<file path="src/rtl/cdb_arbiter.sv">
// Round-robin arbiter for the common data bus: picks one requesting FU per cycle
// and registers its tag/value as a one-cycle CDB broadcast.
module cdb_arbiter #(
  parameter int NUM_FU = 4,
  parameter int ID_W   = 4,
  parameter int DATA_W = 8
) (
  input  logic                     clk,
  input  logic                     rst,
  input  logic [NUM_FU-1:0]        req,
  input  logic [NUM_FU*ID_W-1:0]   req_id,
  input  logic [NUM_FU*DATA_W-1:0] req_val,
  input  logic                     cdb_hold,
  input  logic                     flush,
  output logic [NUM_FU-1:0]        grant,
  output logic [NUM_FU-1:0]        fu_stall,
  output logic                     cdb_valid,
  output logic [ID_W-1:0]          cdb_id,
  output logic [DATA_W-1:0]        cdb_val
);

  localparam int PTR_W = $clog2(NUM_FU);

  logic [PTR_W-1:0]  r_rr_ptr;
  logic              r_cdb_valid;
  logic [ID_W-1:0]   r_cdb_id;
  logic [DATA_W-1:0] r_cdb_val;

  logic              w_found;
  logic [PTR_W-1:0]  w_gnt_idx;
  logic [PTR_W-1:0]  w_next_ptr;
  logic              w_grant_en;
  logic [NUM_FU-1:0] w_grant;

  // Rotating priority search starting at r_rr_ptr; first hit wins.
  always_comb begin
    int               idx;
    logic [PTR_W-1:0] cand;
    w_found   = 1'b0;
    w_gnt_idx = '0;
    idx       = 0;
    cand      = '0;
    for (int k = 0; k < NUM_FU; k++) begin
      idx  = (int'(r_rr_ptr) + k) % NUM_FU;
      cand = PTR_W'(idx);
      if (!w_found && req[cand]) begin
        w_found   = 1'b1;
        w_gnt_idx = cand;
      end else begin
        w_found   = w_found;
      end
    end
  end

  // Grant is suppressed by reset, flush and back-pressure.
  always_comb begin
    w_grant    = '0;
    w_grant_en = w_found & ~rst & ~flush & ~cdb_hold;
    if (w_grant_en) begin
      w_grant[w_gnt_idx] = 1'b1;
    end else begin
      w_grant = '0;
    end
    if (w_gnt_idx == PTR_W'(NUM_FU - 1)) begin
      w_next_ptr = '0;
    end else begin
      w_next_ptr = w_gnt_idx + PTR_W'(1);
    end
  end

  // CDB broadcast registers and round-robin pointer.
  always_ff @(posedge clk or posedge rst) begin
    if (rst) begin
      r_rr_ptr    <= '0;
      r_cdb_valid <= 1'b0;
      r_cdb_id    <= '0;
      r_cdb_val   <= '0;
    end else if (flush) begin
      r_cdb_valid <= 1'b0;
      r_cdb_id    <= '0;
      r_cdb_val   <= '0;
    end else if (cdb_hold) begin
      r_cdb_valid <= r_cdb_valid;
    end else if (w_grant_en) begin
      r_cdb_valid <= 1'b1;
      r_cdb_id    <= req_id[int'(w_gnt_idx)*ID_W +: ID_W];
      r_cdb_val   <= req_val[int'(w_gnt_idx)*DATA_W +: DATA_W];
      r_rr_ptr    <= w_next_ptr;
    end else begin
      // Idle: tag/value keep their last contents, only valid drops.
      r_cdb_valid <= 1'b0;
    end
  end

  assign grant     = w_grant;
  assign fu_stall  = req & ~w_grant;
  assign cdb_valid = r_cdb_valid;
  assign cdb_id    = r_cdb_id;
  assign cdb_val   = r_cdb_val;

endmodule

</file>
<file path="config.mk">
export PLATFORM = ihp-sg13g2
export DESIGN_NAME = cdb_arbiter
export DESIGN_NICKNAME = d
export VERILOG_FILES = /design/src/rtl/cdb_arbiter.sv
export SDC_FILE = /design/constraint.sdc
export NUM_CORES = 1
export LEC_CHECK = 0
export ABC_CLOCK_PERIOD_IN_PS = 3100
export BUFFER_PORTS_ARGS = -buffer_cell sg13g2_buf_2
export CAP_MARGIN = 20
export CORE_UTILIZATION = 48
export CTS_CLUSTER_SIZE = 5
export DETAILED_ROUTE_END_ITERATION = 7
export PLACE_DENSITY = 0.95
export SETUP_SLACK_MARGIN = 0.02
export SYNTH_ARGS = -nofsm -noshare
export SYNTH_HDL_FRONTEND = slang
export SYNTH_SLANG_ARGS = --single-unit
</file>
<file path="constraint.sdc">
create_clock -name clk -period 3.1 [get_ports clk]
set_input_delay 0.155 -clock clk [delete_from_list [all_inputs] [get_ports clk]]
set_output_delay 0.155 -clock clk [all_outputs]
set_load 0.02 [all_outputs]
</file>
======== Word-level counts from Yosys, hierarchy flattened ========
Index checks and enable logic that the tools add are counted.
storage, ports and cells
  input bits .............................. 56
  output and inout port bits .............. 21
  logic and storage cells ................. 65
  register bits after elaboration ......... 15
cells by class
  equal/unequal tests ..................... 2
  shift-type cells ........................ 2
  order comparisons ....................... 6
  bitwise gates (word level) .............. 8
  reductions and logical operators ........ 10
  mux-type cells .......................... 29
  $add $sub $neg .......................... 4
operator list
  kind                 count
  $shiftx 32x6->8      1
  $mux 8               3
  $mux 4               4
  $shiftx 16x5->4      1
  $lt 2x3->1 const B   5
  $mux 1               12
  $mux 2               5
  $bmux 1 s2           4
  $add 2x1->2 const B  2
  $add 2x2->2 const B  2
  $and 4x4->4          1
  $logic_and 1x1->1    4
  $not 4->4            1
  $and 1x1->1          3
  $logic_not 1->1      3
  $not 1->1            3
  $reduce_and 3->1     1
  $demux 1 s2          1
  $eq 2x2->1 const B   1
  $ge 2x1->1 const B   1
  $ne 2x1->1 const B   1
  $reduce_and 2->1     1
  $reduce_bool 2->1    1

======== Depth between registers and ports, before layout ========
Gate-level depths: netlist of run 1.
  depth in word-level cells ............... 19
  gate-level depth with buffers ........... 7
  gate-level depth less buffers ........... 5

======== Least setup slack after synthesis of run 1 ========
No wires, ideal clock.
  path kind ............................... register -> output
  from .................................... reg r_rr_ptr[0]
  to ...................................... out fu_stall[1]
  cell stages (with the launch flop) ...... 8
  required time ........................... 2945 ps
  setup slack ............................. 1806 ps
  buffers on the path ..................... 2
  arrival ................................. 1139 ps
  cell sequence ........................... dfrbpq_1 > inv_1 > a221oi_1 > o21ai_1 > buf_2 > buf_8 > nor3_1 > nor2_1
between the ends
  longest elaborated chain between the ends .. 19
  elaborated cells between the ends (all ways) .. 36
  classes of those cells .................. 3 x add/sub; 2 x order compare; 19 x mux; 5 x bitwise; 7 x reduce/logical
RTL lines
  element                                              RTL line  RTL
  from (decl)                                          24        logic [PTR_W-1:0] r_rr_ptr;
  from (signal assigned)                               88        r_rr_ptr <= w_next_ptr;
  branches (longest 16 deep; another with $lt 2x3->1)  n/a
  $mux 4 (*)                                           59        if (w_grant_en) begin
  via grant[1]                                         15        output logic [NUM_FU-1:0] grant,
  $not 4->4 (*)                                        96        assign fu_stall = req & ~w_grant;
  $and 4x4->4 (*)                                      96
  to (decl)                                            16        output logic [NUM_FU-1:0] fu_stall,
Mark *: on every way through the listed nets, which the timed path passes. The select of a mux whose other input is x is not followed.

======== Worst setup path in the final report of run 1 ========
  from .................................... reg r_rr_ptr[1]
  to ...................................... out fu_stall[0]
between the ends
  longest elaborated chain between the ends .. 19
  elaborated cells between the ends (all ways) .. 36
  classes of those cells .................. 3 x add/sub; 2 x order compare; 19 x mux; 5 x bitwise; 7 x reduce/logical
RTL lines
  element                                              RTL line
  branches (longest 16 deep; another with $lt 2x3->1)  n/a
  $mux 4 (*)                                           59
  $not 4->4 (*)                                        96
  $and 4x4->4 (*)                                      96
Mark *: on every way between the ends. The select of a mux whose other input is x is not followed.

==> metrics, run 1 <==
CP max-delay cell buf_1; Max transition margin just under 90%; chip width about 99 um; vias in the first global route around 1000; status finished clean; Final period util between 40% and 50%; # placed instances 173; initial antenna violation count 0; DRT Pass-1 Iters 4; multiplexer area fraction after synthesis between 30 and 40%; RR Startpoint r_rr_ptr[1]; area share of xor/xnor cells in the synthesized design less than 1%; CTS max path bufs 2; most frequent CP cell nand3_1; CP startpoint kind flop; VDD IR max 1.78 mV; Final #Nets roughly 240; final instance area 2650 sq um; vias per cell approximately 5.7; Tot Pwr ~0.00069 W; static leakage around 93 nW; worst path arrival time around 1300 ps; Port Buffer Count 76; worst hold stages 3; CTS Sinks 15; Post-CTS Hold Buffers 0; crit end category output pin; max-fanout violation count 0; CTS tree done; CP Buf/Inv Count 2; Max Clk Rate approximately 680 MHz; PD cells between 200 and 300 nW/um^2; Tightest Pin Transition approximately 320 ps; Syn Area/Cell approximately 21 sq um; Clock Skew between 8 and 9 ps; post-synthesis compound-gate area fraction under 10%; setup TNS 0 ps; Post-Synthesis Net Count 151; tap cell count 0; minimum clock period between 1000 and 1500 ps; Initial Util 51.1%; Yosys top cell area share approximately 37%; WL/cell roughly 30 um; crit-path cells a21o_1 -> nand3_1 -> nand3_1 -> buf_1 -> nand3_1 -> and2_1 -> buf_2; routability cong. 0.551; share of cells above drive strength 1 between 40 and 50%; Max FO, Critical Path 8; antenna viol nets, final 0; CP required around 2900 ps; R2R Path End cdb_val[6]; Remaining Overflow, GRT 0; FF+latch count, synth 15; cell family with most CP delay simple AND/OR/NAND/NOR gates; initial DRC count 121; first-pass GRT wire length between 7 and 8 mm; Cell Area, Placed around 2600 sq um; post-synthesis simple-gate area fraction about 15%; core area 3860 sq um; final setup fails 0; worst-skew pair later-pin latency around 190 ps; Mapped Cells 95; # fillers 190; RSZ-0062 raised after global routing no; Vias slightly above 1000; CTS Root Cell buf_2; Worst Hold Class primary input to flop; FF-to-FF setup slack roughly 1800 ps; Seq/Total Area, Yosys ~37%; Core Rows 16; CTS resizes 0; worst hold start cdb_hold; final std cells w/o fill roughly 180; Worst Hold End cdb_valid; Slew Viols, Final 0; R2R depth 6; Die Height 99.1 um; critical path class flop to output pin; Post-DP HPWL 4.66 mm; Yosys top cell by area dfrbpq_1; largest net degree at the start of global routing 9; Synth cell types 22; # Max-Cap Violations 0; Final Hold Viols 0; I/O pins between 70 and 80; main combinational cell family by area after synthesis multiplexers; postcts setup bufs 0; Cell Area, Synth between 1500 and 2000 sq um; Syn-to-layout area delta 34.6%; # DRC 0; yosys warns 1; final WL between 5 and 6 mm; Diodes inserted 0; Clock Pin Slew Worst Setup and Hold Paths 50 ps; Final Core Density between 60 and 70%; die area 9820 sq um; Synth area leaders dfrbpq_1 (37%), mux4_1 (23%), mux2_1 (11%); Tot GR Track Use between 7 and 8%; H-tree lvl count 2; crit-path max cell delay about 280 ps; Num CTS Buffers 5
-- per-stage QoR --
step / setup slack, ps / hold slack, ps
2_1_floorplan: 1810 / 262
3_3_place_gp: 1790 / 293
3_5_place_dp: 1740 / 329
4_1_cts: 1630 / 179
5_1_grt: 1490 / 162
6_report: 1640 / 183
-- final cells by class --
cell class / count / area (sq um) / area share [%]
flip-flops and latches: 15 / 735 / 27.7
multi-input cells: 67 / 1080 / 40.7
clock buffers: 5 / 45.4 / 1.71
clock inverters: 1 / 5.44 / 0.205
repair buffers: 85 / 755 / 28.4
inverters: 6 / 32.7 / 1.23
-- worst register-to-register path, stage delays in order (launching register included) --
cell and delay [ps]:
dfrbpq_1 220, a21o_1 130, nand3_1 100, nand3_1 60, buf_1 280, mux4_1 320, mux2_1 120
-- power breakdown --
group	internal (W)	switching, W
clock network	0.0000328	0.0000446
registers	0.000303	0.0000125
logic	0.000176	0.000119
total	0.000512	0.000176
-- sequential cells by signal, summed over array words and instances, names as in the netlist --
name       cells
r_rr_ptr       2
cdb_val        8
cdb_id         4
cdb_valid      1
-- worst max-delay path by stage --
stage	slack [ps]	endpoint	startpoint	cells past startpoint
floorplan	1810	fu_stall[1]	r_rr_ptr[0]	7
detailed placement	1740	cdb_val[6]	req[0]	7
global route	1490	fu_stall[0]	r_rr_ptr[1]	7
CTS	1630	fu_stall[0]	r_rr_ptr[1]	7
finish	1640	fu_stall[0]	r_rr_ptr[1]	7
global placement	1790	cdb_val[1]	req[0]	7
-- routing by layer --
layer,vias up,GRT usage [%],share of wire (%),routed length [um]
Metal1,537,-,-,-
Metal2,473,21.5,62,3310
Metal3,16,9.54,37,1970
Metal4,0,0,1.1,58
Metal5,-,0,0,0
-- logic make-up (layout without fill, tap and decap cells) --
kind of cell,after synthesis,after routing
muxes,24,24
buffers and inverters,13,97
AOI/OAI and AO/OA,9,9
and+or+nand+nor,33,33
xor gates and xnor gates,1,1
DFF,15,15
-- cells in the mapped netlist, drive strengths merged --
library cell,n
mux2,12
buf,7
dfrbpq,15
and3,1
a21o,1
a21oi,2
or2,1
inv,6
nor2,3
nand3b,1
mux4,12
nand2,4
nor2b,14
a221oi,2
o21ai,4
nor3,3
xnor2,1
nand3,3
and2,3
-- cells in the final DEF (no fill, tap or decap) --
cell | synthesis | layout
or2_2 | 1 | 1
a21o_1 | 1 | 1
o21ai_1 | 4 | 4
nand2_1 | 4 | 4
buf_1 | 3 | 9
nand3b_1 | 1 | 1
xnor2_1 | 1 | 1
inv_1 | 6 | 7
and3_1 | 1 | 1
mux2_1 | 12 | 12
nor3_1 | 3 | 3
buf_2 | 1 | 81
a21oi_1 | 2 | 2
and2_1 | 3 | 3
nand3_1 | 3 | 3
a221oi_1 | 2 | 2
nor2b_1 | 14 | 14
dfrbpq_1 | 15 | 15
nor2_1 | 3 | 3
mux4_1 | 12 | 12
No activity file was read; power rests on OpenSTA's default activity.
==> inputs of run 2 (changes only) <==
--- a/config.mk
+++ b/config.mk
@@ -5,13 +5,13 @@
 export SDC_FILE = /design/constraint.sdc
 export NUM_CORES = 1
 export LEC_CHECK = 0
-export ABC_CLOCK_PERIOD_IN_PS = 3100
+export ABC_CLOCK_PERIOD_IN_PS = 1180
 export BUFFER_PORTS_ARGS = -buffer_cell sg13g2_buf_2
 export CAP_MARGIN = 20
-export CORE_UTILIZATION = 48
+export CORE_UTILIZATION = 41
 export CTS_CLUSTER_SIZE = 5
 export DETAILED_ROUTE_END_ITERATION = 7
-export PLACE_DENSITY = 0.95
+export PLACE_DENSITY = 0.89
 export SETUP_SLACK_MARGIN = 0.02
 export SYNTH_ARGS = -nofsm -noshare
 export SYNTH_HDL_FRONTEND = slang
==> constraint.sdc (replaced) <==
create_clock -name clk -period 1.18 [get_ports clk]
set_input_delay 0.059 -clock clk [delete_from_list [all_inputs] [get_ports clk]]
set_output_delay 0.059 -clock clk [all_outputs]
set_load 0.02 [all_outputs]
==> metrics, run 2 (synthesis results as in run 1) <==
routability cong. 0.553 (+0.45%); critical path class flop to output pin; status finished with violations; final setup fails 20 (+20); RR Startpoint r_rr_ptr[0]; Die Height 104 um (+5.3%); initial DRC count 90 (-26%); vias per cell 5.94 (+3.6%); max-fanout violation count 0 (unchanged); Remaining Overflow, GRT 0 (unchanged); Max transition margin 91.3% (+4.3 points); Max FO, Critical Path 3 (-5); share of cells above drive strength 1 52.8% (+7.0 points); worst path arrival time 1200 ps (-110 ps); worst hold start cdb_hold; Diodes inserted 0 (unchanged); Num CTS Buffers 5 (unchanged); crit-path cells inv_4 -> a221oi_1 -> o21ai_1 -> buf_2 -> buf_8 -> nor3_2 -> nor2_1 -> buf_2; max reg flops 8 (unchanged); Tightest Pin Transition 217 ps (-107 ps); crit-path max cell delay 220 ps (-60 ps); Tot GR Track Use 6.95% (-0.43 points); FF-to-FF setup slack -40 ps (-1790 ps); Tot Pwr 0.00225 W (+230%); CTS tree done; Setup crit start r_rr_ptr[0]; # placed instances 175 (+1.2%); Routed Metal2 length 3.64 mm (+9.9%); Post-DP HPWL 4.65 mm (-0.25%); CP startpoint kind flop; Max Clk Rate a little under 800 MHz; PD cells 728 nW/um^2 (+180%); RSZ-0062 raised after global routing yes; CTS Root Cell buf_2; I/O pins 77 (unchanged); setup TNS -792 ps (-792 ps); CP max-delay cell dfrbpq_2; CTS max path bufs 2 (unchanged); most frequent CP cell buf_2; CTS Sinks 15 (unchanged); chip width 104 um (+5.3%); first-pass GRT wire length 8.15 mm (+8.5%); WL/cell 31.0 um (+4.0%); H-tree lvl count 2 (unchanged); # DRC 0 (unchanged); Final Hold Viols 0 (unchanged); antenna viol nets, final 0 (unchanged); cell family with most CP delay compound AO/OA/AOI/OAI gates; Vias 1158 (+13%); Final period util 107%; minimum clock period between 1000 and 1500 ps; worst-skew pair later-pin latency 190 ps (about the same); Port Buffer Count 76 (unchanged); Worst Slack Setup Final -82.8 ps (-1720 ps); Core Rows 17 (+1); most common cell after layout, fill and taps aside buf_2; final std cells w/o fill 195 (+8.9%); Initial Util 44.7% (-6.4 points); # Max-Cap Violations 0 (unchanged); DRT Pass-1 Iters 4 (unchanged); static leakage 115 nW (+23%); Metal4 wire length 225 um (+290%); Final #Nets 252 (+6.8%); most frequent cells in the layout buf_2 (83), nor2b_1 (13), dfrbpq_1 (13); Syn-to-layout area delta 56.9%; worst hold stages 3 (unchanged); largest net degree at the start of global routing 9 (unchanged); R2R depth 8 (+2); VDD IR max 3.90 mV (+120%); CP Buf/Inv Count 4 (+2); die area 10900 sq um (+11%); core area 4410 sq um (+14%); Clock Skew 7.08 ps (-1.33 ps); Clock Pin Slew Worst Setup and Hold Paths 60 ps (about the same); Worst Hold Class primary input to flop; tap cell count 0 (unchanged); final WL 6.05 mm (+13%); vias in the first global route 1141 (+9.6%); Slew Viols, Final 0 (unchanged); CP required 1120 ps (-1820 ps); Worst Hold End cdb_valid; initial antenna violation count 0 (unchanged); routed wl Metal3 2.18 mm (+11%); crit end category output pin; R2R Path End cdb_id[3]; failing checks setup timing
==> run 2: through the flow <==
step	cell area [sq um]	setup slack [ps]	utilization (%)	hold WS [ps]
2_1_floorplan	1970	-17.7	-	166
3_3_place_gp	2640	1.15	59.8	241
3_5_place_dp	2640	-28.5	59.8	258
4_1_cts	2800	5.79	63.5	57.1
5_1_grt	3100	-217	70.2	77.9
6_report	3100	-82.8	70.2	77.9
==> run 2: power by group <==
group / total, W / internal [W] / switching, W
Clock: 0.000202 / 0.0000862 / 0.000116
Combinational: 0.00121 / 0.000794 / 0.000418
Sequential: 0.000839 / 0.000803 / 0.0000366
Total: 0.00225 / 0.00168 / 0.000570
==> run 2: area by class of cell <==
cell class,instances,area [sq um]
sequential,15,738
clock inverter,1,5.44
inverter,6,38.1
fill,189,1320
multi-input combinational,67,1100
timing repair buffer,101,1170
clock buffer,5,45.4
==> run 2: how the worst max path moves through the flow <==
stage	endpoint	slack, ps	cells after the start
after detailed placement	cdb_val[7]	-30	6
after floorplan	fu_stall[1]	-20	7
after global placement	cdb_val[6]	1	6
after CTS	fu_stall[3]	6	7
final	fu_stall[1]	-80	8
after global routing	fu_stall[3]	-220	8
==> run 2: worst min-delay path, cell delays in order <==
cell      delay [ps]
buf_2             70
nand3b_1          50
nand2_1           50
==> run 2: metal layers <==
| metal | track usage, % | vias up | part of all wire [%] |
|---|---|---|---|
| Metal1 | - | 571 | - |
| Metal2 | 19.7 | 551 | 60 |
| Metal3 | 9.42 | 36 | 36 |
| Metal4 | 0.0448 | 0 | 3.7 |
| Metal5 | 0 | - | 0 |
==> run 2: what timing repair did <==
| item | 4_1_cts | 5_1_grt |
|---|---|---|
| pin swaps | 5 | 8 |
| resized for setup | 12 | 14 |
| hold buffers | 0 | 0 |
| endpoints found under the setup margin | 20 | 20 |
| setup buffers | 7 | 8 |
==> inputs of run 3 (changes only) <==
--- a/config.mk
+++ b/config.mk
@@ -6,12 +6,12 @@
 export NUM_CORES = 1
 export LEC_CHECK = 0
 export ABC_CLOCK_PERIOD_IN_PS = 1180
-export BUFFER_PORTS_ARGS = -buffer_cell sg13g2_buf_2
 export CAP_MARGIN = 20
-export CORE_UTILIZATION = 41
+export CORE_UTILIZATION = 51
 export CTS_CLUSTER_SIZE = 5
 export DETAILED_ROUTE_END_ITERATION = 7
-export PLACE_DENSITY = 0.89
+export DONT_BUFFER_PORTS = 1
+export PLACE_DENSITY = 0.81
 export SETUP_SLACK_MARGIN = 0.02
 export SYNTH_ARGS = -nofsm -noshare
 export SYNTH_HDL_FRONTEND = slang
==> metrics, run 3 (synthesis results as in run 1) <==
Num CTS Buffers 5 (unchanged); CTS max path bufs 2 (unchanged); Initial Util 52.7% (+8.0 points); Tightest Pin Transition 332 ps (+115 ps); max-fanout violation count 0 (unchanged); cell family with most CP delay buffers and inverters; DP Worst Slack 48.0 ps (+76.6 ps); worst path arrival time 1160 ps (-40 ps); worst hold stages 2 (-1); CP Buf/Inv Count 3 (-1); PD cells 848 nW/um^2 (+16%); max reg flops 8 (unchanged); worst-skew pair later-pin latency 180 ps (about the same); Cell Area, Placed 2010 sq um (-24%); static leakage 108 nW (-6.2%); chip width 97.2 um (-6.9%); Die Height 97.2 um (-6.9%); final hold slack 23.9 ps (-54.0 ps); Final Hold Viols 0 (unchanged); area of the multi-input gates 1110 sq um (+1.3%); # DRC 0 (unchanged); Tot Pwr 0.00186 W (-17%); FF-to-FF setup slack -10 ps (+30 ps); minimum clock period 1210 ps (-48.0 ps); most frequent cells in the layout nor2b_1 (13), dfrbpq_1 (13), mux4_1 (12), mux2_1 (12), buf_2 (10); Vias 834 (-28%); Clock Skew 6.25 ps (-0.830 ps); CP max-delay cell dfrbpq_2; final setup fails 5 (-75%); tap cell count 0 (unchanged); first-pass GRT wire length 6.48 mm (-20%); vias in the first global route 838 (-27%); CP startpoint kind flop; Remaining Overflow, GRT 0 (unchanged); core area 3740 sq um (-15%); RR Startpoint r_rr_ptr[0]; crit-path max cell delay 210 ps (about the same); Clock Pin Slew Worst Setup and Hold Paths 50 ps (about the same); setup TNS -76.1 ps (+716 ps); Diodes inserted 0 (unchanged); WL/cell 41.1 um (+33%); # Max-Cap Violations 0 (unchanged); antenna viol nets, final 0 (unchanged); Max Clk Rate 823 MHz (+3.9%); CTS Root Cell buf_2; initial antenna violation count 0 (unchanged); CP required 1120 ps (about the same); I/O pins 77 (unchanged); H-tree lvl count 2 (unchanged); CTS tree done; Tot GR Track Use 6.54% (-0.41 points); Slew Viols, Final 0 (unchanged); Port Buffer Count 0 (-100%); Core Rows 16 (-1); R2R depth 7 (-1); Max FO, Critical Path 8 (+5); Final period util 103% (-4.1 points); CTS Sinks 15 (unchanged); # fillers 212 (+12%); VDD IR max 5.73 mV (+47%); Final #Nets 173 (-31%); vias per cell 7.19 (+21%); Post-DP HPWL 3.92 mm (-16%); worst hold start flush; Worst Slack Setup Final -34.9 ps (+48.0 ps); Worst Hold End cdb_valid; Worst Hold Class primary input to flop; largest net degree at the start of global routing 15 (+6); FF/Latch Area 738 sq um (unchanged); DRT Pass-1 Iters 4 (unchanged); die area 9440 sq um (-13%); RSZ-0062 raised after global routing yes; R2R Path End cdb_val[3]; Syn-to-layout area delta 11.4%; final WL 4.77 mm (-21%); crit-path cells inv_4 -> a221oi_1 -> o21ai_1 -> buf_2 -> buf_8 -> nand3_1 -> and2_2; share of cells above drive strength 1 25.0% (-28 points); routability cong. 0.582 (+5.2%); Max transition margin 86.8% (-4.6 points); crit end category output pin; failing checks setup timing; initial DRC count 99 (+10%); critical path class flop to output pin; final instance area 2200 sq um (-29%); status finished with violations
[run 3: layer usage]
| metal | share of wire (%) | wire length, um | vias to the layer above | track usage, % |
|---|---|---|---|---|
| Metal5 | 0 | 0 | - | 0 |
| Metal4 | 2.6 | 126 | 0 | 0 |
| Metal3 | 34 | 1620 | 20 | 8.20 |
| Metal2 | 63 | 3030 | 404 | 19.5 |
| Metal1 | - | - | 410 | - |
[run 3: worst max path at each step]
stage / startpoint / to / slack, ps / cells after the start
after floorplan: r_rr_ptr[0] / fu_stall[1] / -20 / 7
after global placement: r_rr_ptr[0] / cdb_val[3] / 100 / 7
after detailed placement: r_rr_ptr[1] / cdb_val[3] / 50 / 6
after CTS: r_rr_ptr[1] / fu_stall[3] / 20 / 7
after global routing: r_rr_ptr[0] / fu_stall[0] / -150 / 7
final: r_rr_ptr[0] / fu_stall[0] / -30 / 7
[run 3: stage by stage]
step	util, %	std cells
global placement	53.7	101
floorplan	-	95
global route	58.7	116
finish	58.7	116
CTS	57.1	111
detailed placement	53.7	101
[run 3: power by group]
part	total [W]	switching, W	internal, W
logic	0.000786	0.000285	0.000501
clock network	0.000196	0.000110	0.0000862
registers	0.000881	0.0000772	0.000804
[run 3: final cells by class]
type	count	area share [%]
clock buffers	5	2.06
clock inverters	1	0.248
inverters	6	1.73
multi-input cells	67	50.7
flip-flops and latches	15	33.6
repair buffers	22	11.6
[run 3: worst reg2reg max path: cells and delay by family (launching register included)]
kind,cells,stage delay (ps)
multiplexers,2,360
buffers and inverters,3,280
flip-flops,1,220
AND/OR/NAND/NOR,2,220
[run 3: repair_timing]
action / in CTS / in global routing
setup endpoints to repair: 6 / 20
hold endpoints to repair: 1 / 0
hold buffers: 1 / 0
resized for setup: 12 / 5
pin swaps: 5 / 8
setup buffers: 3 / 5
